File: src/rtl/morph_pkg.sv
// Shared encodings and helpers for the 3x3 morphology window.
package morph_pkg;

    typedef enum logic [0:0] {
        ST_LINE  = 1'b0,
        ST_FLUSH = 1'b1
    } state_t;

    localparam logic MODE_ERODE   = 1'b0;
    localparam logic MODE_DILATE  = 1'b1;
    localparam logic SHAPE_CROSS  = 1'b0;
    localparam logic SHAPE_SQUARE = 1'b1;

    // Identity element of the reduction: all-ones for min, zero for max (ch_w <= 64).
    function automatic logic [63:0] neutral_val(input logic mode, input int unsigned ch_w);
        logic [63:0] v;
        v = '0;
        if (mode == MODE_ERODE) begin
            v = ~64'd0 >> (7'd64 - 7'(ch_w));
        end
        return v;
    endfunction

endpackage

File: src/rtl/morph_sel2.sv
// Unsigned min (erode) or max (dilate) of two channel values.
module morph_sel2
    import morph_pkg::*;
#(
    parameter int unsigned CH_W = 8
) (
    input  logic [CH_W-1:0] a,
    input  logic [CH_W-1:0] b,
    input  logic            mode,
    output logic [CH_W-1:0] y
);

    always_comb begin
        if (mode == MODE_DILATE) begin
            y = (a > b) ? a : b;
        end else begin
            y = (a < b) ? a : b;
        end
    end

endmodule

File: src/rtl/morph_window_3x3.sv
// 3x3 erosion/dilation window with cross/square kernel, border padding and end-of-line flush.
module morph_window_3x3
    import morph_pkg::*;
#(
    parameter int unsigned PIC_WIDTH = 250,
    parameter int unsigned NUM_CH    = 3,
    parameter int unsigned CH_W      = 8,
    parameter int unsigned CNT_W     = $clog2(PIC_WIDTH)
) (
    input  logic                   clk,
    input  logic                   rst,
    input  logic                   valid_in,
    output logic                   in_ready,
    input  logic [NUM_CH*CH_W-1:0] row_top,
    input  logic [NUM_CH*CH_W-1:0] row_mid,
    input  logic [NUM_CH*CH_W-1:0] row_bot,
    input  logic                   top_pad,
    input  logic                   bot_pad,
    input  logic                   mode,
    input  logic                   shape,
    output logic [NUM_CH*CH_W-1:0] dout,
    output logic                   valid_out,
    output logic                   eol_out
);

    localparam int unsigned PX_W = NUM_CH * CH_W;

    state_t           state_q;
    logic [CNT_W-1:0] cnt_q;
    logic             mode_q, shape_q, top_pad_q, bot_pad_q;
    logic [PX_W-1:0]  win_q [3][3];  // [row: top/mid/bot][col: left/centre/right]
    logic             emit_q, eol_e_q, ctr0_q;
    logic [PX_W-1:0]  s1_q [3];
    logic             v1_q, eol1_q, mode1_q;

    logic             accept, flush, shift, col0, last_col;
    logic             eff_mode, eff_top, eff_bot;
    logic [CH_W-1:0]  neu_eff, neu_q;
    logic [PX_W-1:0]  in_top, in_mid, in_bot;
    wire  [PX_W-1:0]  s1_d [3];
    wire  [PX_W-1:0]  res_d;

    assign accept   = valid_in & in_ready;
    assign flush    = (state_q == ST_FLUSH);
    assign shift    = accept | flush;
    assign col0     = accept && (cnt_q == '0);
    assign last_col = (cnt_q == CNT_W'(PIC_WIDTH - 1));

    // Column 0 uses the live configuration since it is latched on that same edge.
    assign eff_mode = col0 ? mode    : mode_q;
    assign eff_top  = col0 ? top_pad : top_pad_q;
    assign eff_bot  = col0 ? bot_pad : bot_pad_q;
    assign neu_eff  = CH_W'(neutral_val(eff_mode, CH_W));
    assign neu_q    = CH_W'(neutral_val(mode_q, CH_W));

    always_comb begin
        in_top = row_top;
        in_mid = row_mid;
        in_bot = row_bot;
        if (flush) begin
            in_top = {NUM_CH{neu_q}};
            in_mid = {NUM_CH{neu_q}};
            in_bot = {NUM_CH{neu_q}};
        end else begin
            if (eff_top) in_top = {NUM_CH{neu_eff}};
            if (eff_bot) in_bot = {NUM_CH{neu_eff}};
        end
    end

    always_ff @(posedge clk) begin
        if (rst) begin
            state_q   <= ST_LINE;
            in_ready  <= 1'b1;
            cnt_q     <= '0;
            mode_q    <= 1'b0;
            shape_q   <= 1'b0;
            top_pad_q <= 1'b0;
            bot_pad_q <= 1'b0;
            emit_q    <= 1'b0;
            eol_e_q   <= 1'b0;
            ctr0_q    <= 1'b0;
            for (int r = 0; r < 3; r++) begin
                for (int c = 0; c < 3; c++) begin
                    win_q[r][c] <= '0;
                end
            end
        end else begin
            if (accept) begin
                cnt_q <= last_col ? '0 : cnt_q + CNT_W'(1);
            end
            if (col0) begin
                mode_q    <= mode;
                shape_q   <= shape;
                top_pad_q <= top_pad;
                bot_pad_q <= bot_pad;
            end
            case (state_q)
                ST_LINE: begin
                    if (accept && last_col) begin
                        state_q  <= ST_FLUSH;
                        in_ready <= 1'b0;
                    end
                end
                default: begin
                    state_q  <= ST_LINE;
                    in_ready <= 1'b1;
                end
            endcase
            if (shift) begin
                win_q[0][0] <= win_q[0][1];
                win_q[0][1] <= win_q[0][2];
                win_q[0][2] <= in_top;
                win_q[1][0] <= win_q[1][1];
                win_q[1][1] <= win_q[1][2];
                win_q[1][2] <= in_mid;
                win_q[2][0] <= win_q[2][1];
                win_q[2][1] <= win_q[2][2];
                win_q[2][2] <= in_bot;
            end
            emit_q  <= flush || (accept && (cnt_q != '0));
            eol_e_q <= flush;
            ctr0_q  <= accept && (cnt_q == CNT_W'(1));
        end
    end

    for (genvar ch = 0; ch < NUM_CH; ch++) begin : g_ch
        localparam int unsigned LO = ch * CH_W;
        wire [CH_W-1:0] col_red [3];
        wire [CH_W-1:0] pair01;

        for (genvar j = 0; j < 3; j++) begin : g_col
            wire [CH_W-1:0] top_mid;
            morph_sel2 #(.CH_W(CH_W)) u_sel_tm (
                .a    (win_q[0][j][LO +: CH_W]),
                .b    (win_q[1][j][LO +: CH_W]),
                .mode (mode_q),
                .y    (top_mid)
            );
            morph_sel2 #(.CH_W(CH_W)) u_sel_col (
                .a    (top_mid),
                .b    (win_q[2][j][LO +: CH_W]),
                .mode (mode_q),
                .y    (col_red[j])
            );
        end

        // Square reduces whole columns; cross reduces the centre column plus left/right mid pixels.
        assign s1_d[0][LO +: CH_W] = shape_q ? (ctr0_q ? neu_q : col_red[0]) : col_red[1];
        assign s1_d[1][LO +: CH_W] = shape_q ? col_red[1]
                                             : (ctr0_q ? neu_q : win_q[1][0][LO +: CH_W]);
        assign s1_d[2][LO +: CH_W] = shape_q ? col_red[2] : win_q[1][2][LO +: CH_W];

        morph_sel2 #(.CH_W(CH_W)) u_sel_s2a (
            .a    (s1_q[0][LO +: CH_W]),
            .b    (s1_q[1][LO +: CH_W]),
            .mode (mode1_q),
            .y    (pair01)
        );
        morph_sel2 #(.CH_W(CH_W)) u_sel_s2b (
            .a    (pair01),
            .b    (s1_q[2][LO +: CH_W]),
            .mode (mode1_q),
            .y    (res_d[LO +: CH_W])
        );
    end

    always_ff @(posedge clk) begin
        if (rst) begin
            for (int k = 0; k < 3; k++) begin
                s1_q[k] <= '0;
            end
            v1_q      <= 1'b0;
            eol1_q    <= 1'b0;
            mode1_q   <= 1'b0;
            dout      <= '0;
            valid_out <= 1'b0;
            eol_out   <= 1'b0;
        end else begin
            for (int k = 0; k < 3; k++) begin
                s1_q[k] <= s1_d[k];
            end
            v1_q      <= emit_q;
            eol1_q    <= eol_e_q;
            mode1_q   <= mode_q;
            valid_out <= v1_q;
            eol_out   <= v1_q & eol1_q;
            if (v1_q) begin
                dout <= res_d;
            end
        end
    end

endmodule

File: config.mk
export PLATFORM = ihp-sg13g2
export DESIGN_NAME = morph_window_3x3
export DESIGN_NICKNAME = d
export VERILOG_FILES = /design/src/rtl/morph_pkg.sv /design/src/rtl/morph_sel2.sv /design/src/rtl/morph_window_3x3.sv
export SDC_FILE = /design/constraint.sdc
export NUM_CORES = 1
export LEC_CHECK = 0
export BUFFER_PORTS_ARGS = -buffer_cell sg13g2_buf_2
export CAP_MARGIN = 20
export CORE_ASPECT_RATIO = 0.9
export CORE_MARGIN = 25
export CORE_UTILIZATION = 30
export CTS_CLUSTER_SIZE = 8
export DETAILED_ROUTE_END_ITERATION = 6
export MAX_ROUTING_LAYER = Metal4
export PLACE_DENSITY_LB_ADDON = 0.05
export SYNTH_ARGS = -nofsm -noshare
export SYNTH_HDL_FRONTEND = slang
export SYNTH_HIERARCHICAL = 1
export SYNTH_SLANG_ARGS = --single-unit
export TNS_END_PERCENT = 1
File: constraint.sdc
create_clock -name clk -period 3 [get_ports clk]
set_input_delay 0.6 -clock clk [delete_from_list [all_inputs] [get_ports clk]]
set_output_delay 0.6 -clock clk [all_outputs]
set_load 0.01 [all_outputs]
==> results.sh, run 1 <==
export IMPL_core_area_um2=130100
export IMPL_grt_usage_pct=10.33
export IMPL_hold_worst_slack_ns=0.2604
export IMPL_vias=19400
export IMPL_route_detailed_drc=0
export IMPL_chipHeight_um=394.8
export IMPL_finish_net_count=3243
export IMPL_hpwl_um=81210
export IMPL_globalplace_congestion=0.6038
export IMPL_portBuffers=105
export IMPL_cts_tree="built"
export IMPL_antenna_cells=0
export IMPL_finalSetupViolCount=0
export IMPL_area_delta_synth_final_pct=15.68
export IMPL_crit_chain="buf_2, buf_1, or3_1, a21oi_1, o21ai_1, mux2_1, nor2b_2, nor4_2, and3_1, o21ai_1, nor2_1, mux2_1, o21ai_1, nor2_1"
export IMPL_cts_path_max_buffers=3
export IMPL_drv_fanout=0
export IMPL_clk_pin_slew_ns=0.03
export IMPL_grt_pass1_vias=19800
export IMPL_drive_gt1_share_pct=7.984
export IMPL_antenna_found_initial=1
export IMPL_cts_hold_buf=0
export IMPL_post_drt_wl_per_cell_um=31.59
export IMPL_ant_nets=0
export IMPL_synthTopCellsByCount="dfrbpq_1 (334), nand2b_1 (241), inv_1 (219)"
export IMPL_drt_initial_drc_count=914
export IMPL_fin_crit_sh_pct=89.56
export IMPL_powerDensity_nw_per_um2=274.2
export IMPL_slew_headroom_pct=68.32
export IMPL_grt_max_degree=9
export IMPL_cp_arrival_ns=2.85
export IMPL_grt_setup_unrepaired="false"
export IMPL_start_util_pct=30.44
export IMPL_postCtsSetupRepairBufs=0
export IMPL_vias_per_cell=6.122
export IMPL_synth_area_um2=39620
export IMPL_yosysMostFrequentCell="dfrbpq_1"
export IMPL_synth_main_ff_cell="dfrbpq_1"
export IMPL_critPathRequiredTime_ns=3.17
export IMPL_ys_seq_area_share_pct=41.30
export IMPL_tns_ns=0
export IMPL_hold_viol_final=0
export IMPL_die_area_um2=171000
export IMPL_path_buf_inv=2
export IMPL_clock_latency_ns=0.29
export IMPL_placementRows=90
export IMPL_fmax_ghz=0.3722
export IMPL_worstMarginPinSlew_ns=0.7944
export IMPL_htreeDepth=3
export IMPL_synth_area_per_cell_um2=15.27
export IMPL_yosysWarnings=29
export IMPL_wl_um=100100
export IMPL_synth_top_cell_by_area="dfrbpq_1"
export IMPL_cpMostUsedCell="o21ai_1"
export IMPL_chipWidth_um=433.1
export IMPL_drv_cap=0
export IMPL_pin_count=106
export IMPL_critPathCaptureType="flip-flop"
export IMPL_max_vdd_ir_drop_v=0.004612
export IMPL_leakagePower_nw=5440
export IMPL_dr_pass1_iters=4
export IMPL_slew_violations=0
export IMPL_gr_total_overflow=0
export IMPL_status="finished clean"
export IMPL_synth_distinct_cells=35
export IMPL_cts_root_buf="buf_16"
export IMPL_cts_buffers=51
export IMPL_path_max_fanout=8
export IMPL_cts_repair_resized=0
export IMPL_finalCriticalPeriod_ns=2.687
export IMPL_clkSinkCount=334
export IMPL_cpPeakStageDelay_ns=0.40
export IMPL_taps=0
export IMPL_critPathSlowestCell="dfrbpq_1"
export IMPL_path_class="reg -> reg"
export IMPL_ys_seq_elements=334
export IMPL_clock_skew_ns=0.007859
export IMPL_crit_family="simple AND/OR/NAND/NOR gates"
export IMPL_start_kind="flip-flop"
export IMPL_synthCells=2595
export IMPL_hp_class="reg -> reg"
export IMPL_synth_top_cells_by_area="dfrbpq_1 (41%), mux2_1 (7.7%), nand2b_1 (5.5%)"
export IMPL_grt_pass1_wl_um=148700
export IMPL_synth_top_area_share_pct=41.30
==> power breakdown <==
part / switching (mW) / total [mW] / internal (mW)
Clock: 1.46 / 4.23 / 2.76
Combinational: 0.883 / 1.80 / 0.913
Sequential: 0.250 / 6.54 / 6.29
Total: 2.60 / 12.6 / 9.97
==> routing by layer <==
metal	global-route usage, %	vias to the layer above	wire (µm)
Metal3	11.64	229	42560
Metal4	0	0	1446
Metal1	-	10170	-
Metal2	19.00	9000	56120
Metal5	-	-	0
==> final timing paths <==
check | slack, ns | to | start | depth (start not counted)
worst max-delay path | 0.31 | s1_q[0][19] | mode_q | 14
worst min-delay path | 0.26 | v1_q | emit_q | 1
worst max register to register | 0.31 | s1_q[0][19] | mode_q | 14
worst min register to register | 0.26 | v1_q | emit_q | 1
==> state kept, by name, summed over array words and instances (netlist names), 8 cells and up <==
register  flops
win_q       216
s1_q         72
dout         24
cnt_q         8
==> cell type report <==
cell class                      instances  area (µm²)
Clock buffer                           57        2586
Clock inverter                          1       7.258
Fill cell                            8563       84310
Inverter                              220        1199
Multi-Input combinational cell       1925       20830
Sequential cell                       334       16360
Tie cell                              334        2424
Timing Repair Buffer                  298        2429
==> stage by stage <==
stage,instance area (µm²),cells,setup slack [ns],util [%],power [mW]
floorplan,42040,2928,0.09068,-,7.926
global placement,43240,3111,0.3123,33.23,8.381
detailed placement,43240,3111,0.2960,33.23,8.379
CTS,45840,3169,0.2748,35.22,12.66
global route,45840,3169,0.07488,35.22,13.04
finish,45840,3169,0.3133,35.22,12.57
==> worst reg2reg max path, stage by stage, from the launching register on <==
cell	delay, ns
dfrbpq_1	0.40
buf_2	0.21
buf_1	0.13
or3_1	0.10
a21oi_1	0.04
o21ai_1	0.23
mux2_1	0.28
nor2b_2	0.13
nor4_2	0.17
and3_1	0.16
o21ai_1	0.08
nor2_1	0.23
mux2_1	0.24
o21ai_1	0.10
nor2_1	0.04
==> logic make-up (layout without fill, tap and decap cells) <==
group | after synthesis | count (layout) | share of synthesized area (%)
AOI/OAI and AO/OA | 543 | 543 | 13.70
other | 1 | 334 | 0.01832
muxes | 168 | 168 | 7.695
xor gates and xnor gates | 127 | 127 | 4.654
buffers and inverters | 335 | 576 | 6.119
DFF | 334 | 334 | 41.30
and+or+nand+nor | 1087 | 1087 | 26.51
==> cells in the final DEF (no fill, tap or decap), types with 117 or more instances in the layout <==
master and n:
dfrbpq_1 334, buf_1 176, mux2_1 168, tiehi 334, inv_1 219, a21oi_1 198, buf_2 117, a22oi_1 195
nor2_1 187, o21ai_1 120, nand2b_1 241
Power figures use the tool's default switching activity.
==> run 2: changes to the inputs <==
- CORE_UTILIZATION: 30 -> 57
- CTS_BUF_LIST: not set -> sg13g2_buf_8
==> results.sh, run 2 (synthesis results as in run 1) <==
export IMPL_wl_um=83900
export IMPL_pin_count=106
export IMPL_postCtsSetupRepairBufs=0
export IMPL_critPathRequiredTime_ns=3.19
export IMPL_topRoutingLayerUsed="Metal4"
export IMPL_area_delta_synth_final_pct=11.86
export IMPL_dr_pass1_iters=6
export IMPL_htreeDepth=3
export IMPL_cts_root_buf="buf_8"
export IMPL_path_class="reg -> reg"
export IMPL_cpPeakStageDelay_ns=0.28
export IMPL_max_vdd_ir_drop_v=0.003584
export IMPL_antenna_cells=0
export IMPL_ant_nets=0
export IMPL_drt_initial_drc_count=1321
export IMPL_start_util_pct=58.12
export IMPL_clkSinkCount=334
export IMPL_globalplace_congestion=0.6804
export IMPL_leakagePower_nw=1686
export IMPL_regArea_um2=16360
export IMPL_hold_worst_slack_ns=0.2572
export IMPL_clock_latency_ns=0.32
export IMPL_cts_buffers=51
export IMPL_nFillCells=3526
export IMPL_worstMarginPinSlew_ns=0.9269
export IMPL_chipWidth_um=327.9
export IMPL_cts_tree="built"
export IMPL_grt_pass1_wl_um=130500
export IMPL_grt_max_degree=9
export IMPL_wl_metal3_um=38500
export IMPL_clock_skew_ns=0.01424
export IMPL_route_detailed_drc=0
export IMPL_drive_gt1_share_pct=7.675
export IMPL_path_max_fanout=7
export IMPL_whs_path_depth=1
export IMPL_r2r_end="s1_q[0][36]"
export IMPL_core_area_um2=68170
export IMPL_fin_crit_sh_pct=88.52
export IMPL_vias=19620
export IMPL_reg2reg_slack_ns=0.34
export IMPL_cts_path_max_buffers=3
export IMPL_slew_violations=0
export IMPL_placed_cells=3081
export IMPL_reg2regPathDepth=14
export IMPL_post_drt_wl_per_cell_um=26.72
export IMPL_portBuffers=105
export IMPL_cts_hold_buf=0
export IMPL_hold_path_end="eol_out"
export IMPL_chipHeight_um=300.1
export IMPL_finalCriticalPeriod_ns=2.656
export IMPL_status="finished clean"
export IMPL_vias_per_cell=6.249
export IMPL_top_regs="win_q x216, s1_q x72, dout x24"
export IMPL_finalSetupViolCount=0
export IMPL_powerDensity_nw_per_um2=244.2
export IMPL_critPathSlowestCell="dfrbpq_1"
export IMPL_final_cell_area_um2=44320
export IMPL_grt_usage_pct=15.17
export IMPL_cts_repair_resized=0
export IMPL_grt_pass1_vias=19540
export IMPL_hold_viol_final=0
export IMPL_die_area_um2=98410
export IMPL_tns_ns=0
export IMPL_critPathCaptureType="flip-flop"
export IMPL_start_kind="flip-flop"
export IMPL_multi_input_area_um2=20830
export IMPL_gr_total_overflow=0
export IMPL_drv_cap=0
export IMPL_final_cell_mix="dfrbpq_1 (334), tiehi (334), nand2b_1 (241), inv_1 (221), a21oi_1 (198)"
export IMPL_dpl_cell_area_um2=42970
export IMPL_antenna_found_initial=0
export IMPL_placementRows=65
export IMPL_fmax_ghz=0.3766
export IMPL_hp_class="reg -> reg"
export IMPL_fin_cells=3140
export IMPL_crit_chain="xnor2_1, nand3_1, nor3_1, a21oi_1, nor2_1, mux2_1, nand2b_2, a221oi_1, or3_1, o21ai_1, o21ai_1, mux2_1, a21oi_1, nor2_1"
export IMPL_hpwl_um=66530
export IMPL_drv_fanout=0
export IMPL_grt_setup_unrepaired="false"
export IMPL_top_register="win_q"
export IMPL_rr_startpoint="win_q[0][111]"
export IMPL_cp_arrival_ns=2.85
export IMPL_largest_reg_flops=216
export IMPL_min_from="eol1_q"
export IMPL_taps=0
export IMPL_routed_wl_metal4_um=3623
export IMPL_clk_pin_slew_ns=0.03
export IMPL_slew_headroom_pct=63.03
export IMPL_finish_net_count=3213
export IMPL_metal2_length_um=41780
-- run 2: cell count changes in the layout (fill, tap and decap cells not counted), sizes merged --
cell,change
inv,+1
buf,-30
-- run 2: per-layer routing --
| layer | track usage [%] | vias up |
|---|---|---|
| Metal1 | - | 10080 |
| Metal2 | 25.73 | 8933 |
| Metal3 | 18.43 | 608 |
| Metal4 | 0.4719 | 0 |
| Metal5 | - | - |
-- run 2: metrics by stage --
| stage | setup slack (ns) | utilization, % | power [mW] |
|---|---|---|---|
| after floorplan | 0.09068 | - | 7.926 |
| after global placement | 0.3252 | 63.03 | 8.262 |
| after detailed placement | 0.3083 | 63.03 | 8.306 |
| after CTS | 0.3792 | 65.02 | 10.81 |
| after global routing | 0.1488 | 65.02 | 11.19 |
| final | 0.3444 | 65.02 | 10.82 |
-- run 2: power breakdown --
| group | total (mW) | switching, mW | internal (mW) |
|---|---|---|---|
| Sequential | 6.51 | 0.234 | 6.28 |
| Combinational | 1.78 | 0.873 | 0.902 |
| Clock | 2.54 | 1.13 | 1.40 |
| Total | 10.8 | 2.24 | 8.58 |
-- run 2: area by class of cell --
class	count	share of cell area, %
Timing Repair Buffer	268	4.855
Tie cell	334	5.469
Multi-Input combinational cell	1925	46.99
Clock inverter	2	0.02456
Inverter	220	2.706
Clock buffer	57	3.034
Sequential cell	334	36.92
-- run 2: worst max path at each step --
stage / startpoint / endpoint / slack, ns / depth (start not counted)
finish: win_q[0][111] / s1_q[0][36] / 0.34 / 14
global route: mode_q / s1_q[0][30] / 0.15 / 15
CTS: mode_q / s1_q[0][6] / 0.38 / 15
detailed placement: valid_in / win_q[0][13] / 0.31 / 8
global placement: valid_in / win_q[0][11] / 0.33 / 8
floorplan: mode_q / s1_q[0][12] / 0.09 / 15
-- run 2: critical path, delay by kind of cell, from the launching register on --
| family | cells | cell delay [ns] |
|---|---|---|
| AND/OR/NAND/NOR | 6 | 0.83 |
| XOR/XNOR | 1 | 0.18 |
| AO/OA/AOI/OAI | 5 | 0.75 |
| multiplexers | 2 | 0.49 |
| flip-flops | 1 | 0.28 |
==> run 3: changes to the inputs <==
==> constraint.sdc (replaced) <==
create_clock -name clk -period 3 [get_ports clk]
set_input_delay 0.3 -clock clk [delete_from_list [all_inputs] [get_ports clk]]
set_output_delay 0.3 -clock clk [all_outputs]
set_load 0.01 [all_outputs]
==> results.sh, run 3 (synthesis results as in run 1) <==
export IMPL_status="finished clean"
export IMPL_grt_setup_unrepaired="false"
export IMPL_pin_count=106
export IMPL_sw_frac_of_total_pct=20.85
export IMPL_max_vdd_ir_drop_v=0.003967
export IMPL_tns_ns=0
export IMPL_portBuffers=105
export IMPL_hpwl_um=66680
export IMPL_finalCriticalPeriod_ns=2.627
export IMPL_critPathCaptureType="flip-flop"
export IMPL_path_max_fanout=7
export IMPL_antenna_found_initial=0
export IMPL_finalSetupViolCount=0
export IMPL_htreeDepth=3
export IMPL_cp_arrival_ns=2.82
export IMPL_p_comb_share_pct=16.4
export IMPL_grt_pass1_wl_um=131200
export IMPL_drt_initial_drc_count=1344
export IMPL_area_delta_synth_final_pct=12.08
export IMPL_p_int_mw=8.583
export IMPL_antenna_cells=0
export IMPL_p_clk_share_pct=23.5
export IMPL_slew_violations=0
export IMPL_ant_nets=0
export IMPL_rr_startpoint="win_q[0][111]"
export IMPL_fin_crit_sh_pct=87.56
export IMPL_whs_path_depth=3
export IMPL_reg2reg_slack_ns=0.37
export IMPL_wl_um=84750
export IMPL_vias=19720
export IMPL_powerDensity_nw_per_um2=244.2
export IMPL_cts_repair_resized=0
export IMPL_min_from="shape"
export IMPL_hold_viol_final=0
export IMPL_core_area_um2=68170
export IMPL_cpPeakStageDelay_ns=0.31
export IMPL_largest_reg_flops=216
export IMPL_cts_root_buf="buf_8"
export IMPL_r2r_end="s1_q[0][12]"
export IMPL_taps=0
export IMPL_die_area_um2=98410
export IMPL_grt_pass1_vias=19520
export IMPL_clock_latency_ns=0.32
export IMPL_critPathSlowestCell="dfrbpq_1"
export IMPL_hp_class="in -> reg"
export IMPL_slew_headroom_pct=53.05
export IMPL_reg2regPathDepth=14
export IMPL_final_cell_mix="dfrbpq_1 (334), tiehi (334), nand2b_1 (241), inv_1 (221), a21oi_1 (198)"
export IMPL_clock_skew_ns=0.008715
export IMPL_dr_pass1_iters=7
export IMPL_drv_fanout=0
export IMPL_top_regs="win_q x216, s1_q x72, dout x24"
export IMPL_gr_total_overflow=0
export IMPL_crit_chain="xnor2_1, nand3_1, nor3_1, a21oi_1, o21ai_1, mux2_1, xnor2_1, nand3_1, nor3_1, a21oi_1, o21ai_1, mux2_1, o21ai_1, nor2_1"
export IMPL_vias_per_cell=6.264
export IMPL_critPathRequiredTime_ns=3.20
export IMPL_start_kind="flip-flop"
export IMPL_cpMostUsedCell="o21ai_1"
export IMPL_chipWidth_um=327.9
export IMPL_leakagePower_nw=1674
export IMPL_worstMarginPinSlew_ns=1.177
export IMPL_cts_hold_buf=0
export IMPL_postCtsSetupRepairBufs=0
export IMPL_clk_pin_slew_ns=0.03
export IMPL_grt_usage_pct=15.28
export IMPL_grt_max_degree=9
export IMPL_cts_tree="built"
export IMPL_drv_cap=0
export IMPL_start_util_pct=58.12
export IMPL_crit_family="compound AO/OA/AOI/OAI gates"
export IMPL_path_buf_inv=0
export IMPL_top_register="win_q"
export IMPL_chipHeight_um=300.1
export IMPL_route_detailed_drc=0
export IMPL_clkSinkCount=334
export IMPL_path_class="reg -> reg"
export IMPL_finish_net_count=3221
export IMPL_globalplace_congestion=0.6460
export IMPL_fmax_ghz=0.3807
export IMPL_cts_buffers=51
export IMPL_p_sw_mw=2.262
export IMPL_p_seq_share_pct=60.0
export IMPL_power_mw=10.85
export IMPL_post_drt_wl_per_cell_um=26.92
export IMPL_hold_path_end="shape_q"
export IMPL_placementRows=65
export IMPL_cts_path_max_buffers=3
export IMPL_drive_gt1_share_pct=7.783
run 3: cell count changes in the layout (fill, tap and decap cells not counted), sizes merged:
cell / change
buf: +8
run 3: routing by layer:
| metal | wire [µm] | part of all wire [%] | track usage, % | up-vias |
|---|---|---|---|---|
| Metal5 | 0 | 0 | - | - |
| Metal2 | 41590 | 49 | 26.23 | 8955 |
| Metal3 | 38320 | 45 | 18.18 | 651 |
| Metal1 | - | - | - | 10110 |
| Metal4 | 4842 | 5.7 | 0.6624 | 0 |
run 3: area by class of cell:
cell class,instances,area [µm²]
Inverter,220,1199
Fill cell,3572,23760
Sequential cell,334,16360
Multi-Input combinational cell,1925,20830
Clock inverter,2,10.89
Tie cell,334,2424
Timing Repair Buffer,276,2237
Clock buffer,57,1344
run 3: worst reg2reg max path: cells and delay by family, from the launching register on:
| kind | cells | stage delay (ns) |
|---|---|---|
| compound gates | 5 | 0.79 |
| simple gates | 5 | 0.56 |
| mux | 2 | 0.52 |
| xor+xnor | 2 | 0.34 |
| flops | 1 | 0.31 |
run 3: how the worst max path moves through the flow:
stage	from	to	slack [ns]	depth (start not counted)
2_1_floorplan	mode_q	s1_q[0][12]	0.09	15
3_3_place_gp	win_q[0][103]	s1_q[0][5]	0.50	14
3_5_place_dp	win_q[0][43]	s1_q[0][40]	0.44	14
4_1_cts	win_q[0][43]	s1_q[0][40]	0.43	14
5_1_grt	win_q[0][111]	s1_q[0][12]	0.17	14
6_report	win_q[0][111]	s1_q[0][12]	0.37	14
run 3: power by group through the flow:
stage | clock network (mW) | logic, mW | registers (mW)
after floorplan | 0 | 1.46 | 6.47
after global placement | 0 | 1.71 | 6.56
after detailed placement | 0 | 1.75 | 6.57
after CTS | 2.58 | 1.75 | 6.51
after global routing | 2.74 | 1.94 | 6.54
final | 2.55 | 1.78 | 6.51
run 3: metrics by stage:
step / area [µm²] / std cells / setup WS, ns / utilization [%] / hold WS [ns]
2_1_floorplan: 42040 / 2928 / 0.09068 / - / 0.2440
3_5_place_dp: 43050 / 3089 / 0.4407 / 63.15 / 0.2513
3_3_place_gp: 43050 / 3089 / 0.5023 / 63.15 / 0.2459
5_1_grt: 44410 / 3148 / 0.1688 / 65.14 / 0.1223
6_report: 44410 / 3148 / 0.3732 / 65.14 / 0.1701
4_1_cts: 44410 / 3148 / 0.4261 / 65.14 / 0.1309
